<file path="config.mk">
export PLATFORM = asap7
export DESIGN_NAME = command_stream_fetcher
export DESIGN_NICKNAME = d
export VERILOG_FILES = /design/src/rtl/command_stream_fetcher.sv
export SDC_FILE = /design/constraint.sdc
export NUM_CORES = 2
export LEC_CHECK = 0
export ABC_CLOCK_PERIOD_IN_PS = 890
export BUFFER_PORTS_ARGS = -buffer_cell BUFx2_ASAP7_75t_R
export CORE_ASPECT_RATIO = 1.5
export CORE_MARGIN = 2
export CORE_UTILIZATION = 50
export CORNER = WC
export CTS_CLUSTER_DIAMETER = 40
export DETAILED_ROUTE_END_ITERATION = 12
export GPL_TIMING_DRIVEN = 0
export PLACE_DENSITY_LB_ADDON = 0.05
export SETUP_SLACK_MARGIN = 2.0
export SYNTH_ARGS = -nofsm -noshare
export SYNTH_HDL_FRONTEND = slang
export SYNTH_SLANG_ARGS = --single-unit
</file>
<file path="constraint.sdc">
# times in ps, capacitances in fF
create_clock -name aClock -period 890 [get_ports aClock]
set_input_delay 0 -clock aClock [delete_from_list [all_inputs] [get_ports aClock]]
set_output_delay 0 -clock aClock [all_outputs]
set_load 10 [all_outputs]
</file>
<file path="src/rtl/command_stream_fetcher.sv">
// Fetches a block of command words from main memory into a local command cache with
// several reads in flight. Define COMMAND_FETCH_CHECKSUM_EN to add the anOutChecksum port.
module command_stream_fetcher #(
  parameter int  ADDR_WIDTH      = 64,
  parameter int  DATA_WIDTH      = 64,
  parameter int  BUFFER_SIZE     = 64,
  parameter int  MAX_OUTSTANDING = 4,
  localparam int CW              = $clog2(BUFFER_SIZE)
) (
  input  logic                  aClock,
  input  logic                  aReset,
  input  logic [ADDR_WIDTH-1:0] aCommandPointer,
  input  logic [CW:0]           aCommandCount,
  input  logic                  anExecute,
  input  logic                  anAbort,
  output logic [ADDR_WIDTH-1:0] anOutMemoryAddr,
  output logic                  anOutMemoryRequest,
  input  logic                  aMemoryReady,
  input  logic [DATA_WIDTH-1:0] aMemoryData,
  input  logic                  aMemoryValid,
  input  logic [CW-1:0]         aCommandIndex,
  input  logic                  aCommandRead,
  output logic [DATA_WIDTH-1:0] anOutCommandData,
  output logic                  anOutBusy,
  output logic                  anOutReady,
  output logic                  anOutError,
  output logic [CW:0]           anOutFetchedCount
`ifdef COMMAND_FETCH_CHECKSUM_EN
  ,
  output logic [DATA_WIDTH-1:0] anOutChecksum
`endif
);

  typedef enum logic [1:0] {IDLE, FETCH, DRAIN, READY} state_t;

  localparam logic [CW:0] BufferSizeW = BUFFER_SIZE[CW:0];
  localparam logic [CW:0] CountOne    = 1;
  localparam logic [3:0]  MaxOutW     = MAX_OUTSTANDING[3:0];

  state_t                state, stateNext;
  logic [ADDR_WIDTH-1:0] pointer;
  logic [CW:0]           count, issued, received;
  logic [3:0]            outstanding, outstandingNext;
  logic [DATA_WIDTH-1:0] cache [BUFFER_SIZE];

  logic execAccept, execReject, execEmpty, execFetch;
  logic transfer, responseIn, cacheWrite;

  assign execAccept = anExecute && (state == IDLE || state == READY);
  assign execReject = execAccept && (aCommandCount > BufferSizeW);
  assign execEmpty  = execAccept && (aCommandCount == '0);
  assign execFetch  = execAccept && !execReject && !execEmpty;

  // Abort drops the request combinationally so nothing new is accepted in the abort cycle.
  assign anOutMemoryRequest = (state == FETCH) && !anAbort && (issued < count)
                              && (outstanding < MaxOutW);
  assign transfer        = anOutMemoryRequest && aMemoryReady;
  assign responseIn      = aMemoryValid && (state == FETCH || state == DRAIN);
  assign cacheWrite      = responseIn && (state == FETCH) && !anAbort;
  assign outstandingNext = outstanding + {3'b000, transfer} - {3'b000, responseIn};

  assign anOutMemoryAddr   = pointer + {{(ADDR_WIDTH-CW-1){1'b0}}, issued};
  assign anOutBusy         = (state == FETCH) || (state == DRAIN);
  assign anOutReady        = (state == READY);
  assign anOutFetchedCount = received;

  // NOTE: stateNext gets its default before the case so every path assigns it and no latch is inferred.
  always_comb begin
    stateNext = state;
    unique case (state)
      IDLE, READY: begin
        if (execReject)     stateNext = IDLE;
        else if (execEmpty) stateNext = READY;
        else if (execFetch) stateNext = FETCH;
      end
      FETCH: begin
        if (anAbort)
          stateNext = (outstandingNext == '0) ? IDLE : DRAIN;
        else if (cacheWrite && ((received + CountOne) == count))
          stateNext = READY;
      end
      DRAIN: if (outstandingNext == '0) stateNext = IDLE;
      default: stateNext = IDLE;
    endcase
  end

  // NOTE: sequential state uses non-blocking assignments so every register samples pre-edge values.
  always_ff @(posedge aClock) begin
    if (aReset) begin
      state       <= IDLE;
      pointer     <= '0;
      count       <= '0;
      issued      <= '0;
      received    <= '0;
      outstanding <= '0;
      anOutError  <= 1'b0;
    end else begin
      state       <= stateNext;
      outstanding <= outstandingNext;
      if (transfer)   issued   <= issued + CountOne;
      if (cacheWrite) received <= received + CountOne;
      if (execReject) anOutError <= 1'b1;
      if (execEmpty) begin
        anOutError <= 1'b0;
        received   <= '0;
      end
      if (execFetch) begin
        pointer     <= aCommandPointer;
        count       <= aCommandCount;
        issued      <= '0;
        received    <= '0;
        outstanding <= '0;
        anOutError  <= 1'b0;
      end
    end
  end

  // NOTE: the cache array is deliberately not reset; it maps to RAM and unwritten words are stale by design.
  always_ff @(posedge aClock) begin
    if (cacheWrite) cache[received[CW-1:0]] <= aMemoryData;
  end

  // Registered read port; a same-cycle write to the read index returns the old word.
  always_ff @(posedge aClock) begin
    if (aReset)            anOutCommandData <= '0;
    else if (aCommandRead) anOutCommandData <= cache[aCommandIndex];
  end

`ifdef COMMAND_FETCH_CHECKSUM_EN
  always_ff @(posedge aClock) begin
    if (aReset || execAccept) anOutChecksum <= '0;
    else if (cacheWrite)      anOutChecksum <= anOutChecksum ^ aMemoryData;
  end
`endif

endmodule

</file>
# After elaboration in Yosys (flattened, before gate mapping)
# Memories as Yosys holds them, arrays and structs flattened. A register that Yosys moved wholly into a read port is not among the register bits.
# Cells that the tools add are included.
# word_totals
in_bits,148
mem_bits_rw,4096
register_bits,92
n_memories,1
out_inout_bits,139
# mem_list
name,words,width,read_ports,rd_ports_with_merged_regs,write_ports,line_no,text
cache,64,64,1,1,1,44,logic [DATA_WIDTH-1:0] cache [BUFFER_SIZE];
# classes
n_addsub,5
n_mux,10
n_eq_ne,7
n_lt_le_gt_ge,3
n_reduce_logical,25
# ops
operator,count
$add A64 B7 Y64,1
$add A7 B1 Y7 const B,2
$mux W2,7
$logic_and A1 B1 Y1,13
$eq A7 B7 Y1,1
$gt A7 B7 Y1 const B,1
$logic_not A7 Y1,1
$lt A7 B7 Y1,1
$pmux W2 S3,1
$add A4 B1 Y4,1
$eq A2 B2 Y1 const B,2
$logic_not A4 Y1,1
$lt A4 B3 Y1 const B,1
$ne A4 B4 Y1 const B,1
$reduce_or A2 Y1,2
$sub A4 B1 Y4,1
$logic_not A1 Y1,3
$ne A3 B2 Y1 const B,1
$reduce_and A3 Y1,1
$reduce_or A3 Y1,1
$eq A2 B1 Y1 const B,1
$logic_not A2 Y1,1
$logic_or A1 B1 Y1,2
$mux W1,2
$ne A2 B1 Y1 const B,1

# Longest topological paths before layout
# depth
ltp_word,11
mapped_depth,13
ltp_nobuf,13

# Least setup slack after synthesis
# Ideal clock, no wire load.
# synth_path
path_type,reg2reg
from,reg issued[0]
to,reg state[1]
period_less_slack_ps,656.2
arrival_ps,626.2
setup_time_ps,30.0
setup_slack_ps,233.8
required_time_ps,860.0
path_buffers,0
stages_incl_launch_ff,13
path_cell_list,DFFHQNx1 -> OA211x2 -> AO21x1 -> AO221x1 -> OA21x2 -> XNOR2x2 -> NOR2x1 -> FAx1 -> XOR2x2 -> XNOR2x2 -> AND2x2 -> OA211x2 -> OAI21x1
# synth_between
elab_chain_len,10
elab_cells_between_ends,12
classes_between,add/sub: 2; order compare: 1; eq/ne: 1; mux: 3; reduce/logical: 5
# synth_rtl
item,line_no,text
from (decl),42,"logic [CW:0] count, issued, received;"
from (signal assigned),100,if (transfer) issued <= issued + CountOne;
$lt A7 B7 Y1 *,55,assign anOutMemoryRequest = (state == FETCH) && !anAbort && (issued < count)
$logic_and A1 B1 Y1 *,55,
$logic_and A1 B1 Y1 *,56,&& (outstanding < MaxOutW);
$logic_and A1 B1 Y1 *,57,assign transfer = anOutMemoryRequest && aMemoryReady;
$add A4 B1 Y4 *,60,"assign outstandingNext = outstanding + {3'b000, transfer} - {3'b000, responseIn};"
$sub A4 B1 Y4 *,60,
$logic_not A4 Y1 *,"78, 82",
$mux W2,78,stateNext = (outstandingNext == '0) ? IDLE : DRAIN;
$mux W2,77,if (anAbort)
$pmux W2 S3,70,unique case (state)
to (signal assigned),98,state <= stateNext;
to (decl),40,"state_t state, stateNext;"
# Every way passes the cells marked *; elsewhere a longest branch is shown, timed or not.
# A chain may end at the register's enable or synchronous reset.

==> key figures <==
Run status
  – Status: finished, violations left
  – Failing checks: slew limit, setup timing

Synthesis
  – Flops & latches, synth: between 4000 and 5000
  – Top post-synthesis cells by area: DFFHQNx1 44%, AO21x1 15%, NOR2x1 13%
  – Post-synth cell types: 32
  – Post-synth top area cell: DFFHQNx1
  – Synth Flop Type: DFFHQNx1
  – Syn_area_per_cell: roughly 0.13 um2
  – Cell count after synthesis: 22300
  – Top-area cell type share of the netlist area: 0.439
  – Count of warnings emitted by yosys: 1
  – Asr flop ratio synth: 0
  – Post-Synthesis Cell Area: about 2800 um2
  – Syn Nets: 22400
  – Sequential share of the synthesized area: 0.439

Setup path
  – Worst setup EP type: flip-flop
  – Critical path's slowest cell: BUFx2
  – Cell family with most CP delay: buffers and inverters
  – Crit path kind: in2reg
  – Cell mode on critical path: BUFx2
  – WP data required: 1071 ps
  – Worst-path fanout max: 10
  – CP peak stage delay: roughly 190 ps
  – CP cell instances: BUFx2 -> INVx1 -> BUFx2 -> BUFx2 -> BUFx2 -> BUFx2 -> AOI211x1 -> OR3x1 -> AND4x1 -> OR3x1
  – Worst Path Arrival: ~1100 ps
  – Crit path launch type: input port
  – Buffers and inverters on the worst path: 6

Timing
  – Min Tclk post-route: roughly 940 ps
  – Final Cycle Share: 1.06
  – Clk_skew: about 18 ps
  – Final worst setup slack: -50.8 ps
  – Slew HR: -0.0443
  – # setup viols final: 10
  – RSZ-0062 raised after global routing: yes
  – WHS: ~40 ps
  – Fin Setup TNS: -295 ps
  – Final Slew Violations: 9
  – Worst-margin pin slew: 334 ps
  – Highest clock rate: approximately 1100 MHz
  – Final hold vios: 0

Global route
  – GRT M2 Usage: 0.478
  – M4 Use GR: 0.156
  – M3 Use GR: 0.525
  – Largest net degree at the start of global routing: 27
  – Vias in the first global route: approximately 190k
  – Gr busiest metal: M3
  – GRT overflow: 0
  – First-pass GRT wire length: 193000 um
  – Total GRT Usage: 0.290

Cells and area
  – Post-route cell area: 3080 um2
  – Reg area: 1240 um2
  – Post-Layout Cell Count: ~25000
  – Syn-to-layout area delta: 8.92%
  – Most common library cell in the layout ignoring fill and taps: AO21x1
  – Fill count: around 30000
  – Share of layout cells above drive strength 1: 0.285
  – Area of the multi-input gates: roughly 1400 um2
  – Layout Nets: 23900
  – # diodes: 0
  – Commonest non-fill, non-tap cells in the layout: 4939 x AO21x1, 4251 x DFFHQNx1, 4120 x NOR2x1, 3571 x BUFx2, 1473 x OA211x2

Job
  – Max Cap Viol: 0

Clocking
  – CTS Root Cell: BUFx24
  – Clock sinks: 4252
  – Clk Latency, worst-skew pair: 204 ps
  – Clock tree buffer depth: 4
  – Clock Pin Slew Worst Setup and Hold Paths: between 20 and 25 ps
  – CTS tree: built
  – CTS H-tree lvls: 4
  – Cts bufs inserted: 220

Detailed routing
  – Final WL: about 160000 um
  – Vias per inst: a little over 10
  – DRT Pass-1 Iters: 8
  – Final ANT Viol Nets: 0
  – Iteration-0 DRC Markers: slightly above 7000
  – DRC: 0
  – Vias: approximately 250k
  – WL per Instance: 6.41 um

Place
  – HPWL Detailed: around 120000 um
  – Port buffer count: about 220
  – Gpl congestion: about 0.79
  – Area post-placement: 2880 um2
  – Placed cells: 23500

Die
  – I/O pins: about 290
  – Die height: between 90 and 100 um
  – Initial Util: 0.502
  – Row count: 340
  – Die width: 65.4 um
  – Die footprint: between 6000 and 7000 um2
  – Core ar.: 5630 um2

Power
  – Pwr dens: about 3300 nW/um2
  – Peak VDD IR: around 0.0023 V
  – Leak pwr: ~40000 nW

Hold path
  – Min-delay worst type: in2reg
-- metal layers --
| metal | routed length (um) | vias to the layer above |
|---|---|---|
| M7 | 534 | - |
| M6 | 462 | 60 |
| M4 | 26700 | 6370 |
| M5 | 26800 | 419 |
| M3 | 67100 | 29700 |
| M1 | - | 77000 |
| M2 | 38600 | 140000 |
-- cell usage after synthesis (all sizes together), types with 22 or more instances --
library cell,instances
AOI21,155
DFFHQN,4252
OR3,228
NAND2,1189
NOR2,4120
AO21,4939
OA21,154
XOR2,51
BUF,2303
OA211,1473
OR2,373
OR4,449
AND3,194
INV,1148
AND2,725
XNOR2,22
AOI211,353
AND4,67
-- area by class of cell --
class / instances / share of cell area
clock inverter: 46 / 0.00140
sequential: 4252 / 0.403
clock buffer: 349 / 0.0390
inverter: 1148 / 0.0163
timing repair buffer: 1311 / 0.0317
multi-input combinational: 14500 / 0.444
buffer: 2303 / 0.0548
tap: 1022 / 0.00968
-- final timing paths --
path,from,end,slack (ps),cells after the start
worst max-delay path,aCommandIndex[2],anOutCommandData[50],-51,10
worst min-delay path,aMemoryData[19],cache[63][19],41,8
worst max register to register,anOutFetchedCount[0],cache[1][47],51,9
worst min register to register,cache[49][49],cache[49][49],98,2
-- kinds of logic (layout without fill, tap and decap cells) --
logic type      Yosys count  count (layout)  share of synthesized area
simple gates           7360            7360                      0.231
flops                  4252            4252                      0.439
compound gates         7107            7107                      0.249
buf+inv                3451            5157                     0.0775
fa+ha+maj                 7               7                   0.000376
xor+xnor                 73              73                    0.00414
-- sequential cells by signal, indices dropped and copies added (netlist names) --
| register | count |
|---|---|
| anOutCommandData | 64 |
| state | 2 |
| outstanding | 4 |
| count | 7 |
| anOutError | 1 |
| issued | 7 |
| anOutFetchedCount | 7 |
| cache | 4096 |
| pointer | 64 |
-- stage by stage --
stage / setup slack, ps / power (mW) / utilization
after CTS: -16.6 / 10.0 / 0.547
after detailed placement: -151 / 6.09 / 0.511
after global placement: -155 / 6.08 / 0.510
after floorplan: 234 / 5.60 / -
after global routing: -1.10 / 10.2 / 0.547
final: -50.8 / 10.2 / 0.547
-- repair_timing --
item,CTS,global route
endpoints found under the setup margin,31,1
hold buffers,1059,0
gates resized for setup,33,0
setup buffers,24,0
pin swaps,13,0
cloned,0,0
hold endpoints to repair,4237,0
-- power by group --
group | switching, mW | internal, mW
Clock | 1.69 | 2.39
Sequential | 0.0737 | 4.59
Combinational | 0.937 | 0.495
-- tightest hold or removal path, delay by kind of cell --
| kind | cells | cell delay, ps |
|---|---|---|
| AO/OA/AOI/OAI | 1 | 47 |
| buffers and inverters | 7 | 212 |
(Power assumes the default switching activity.)
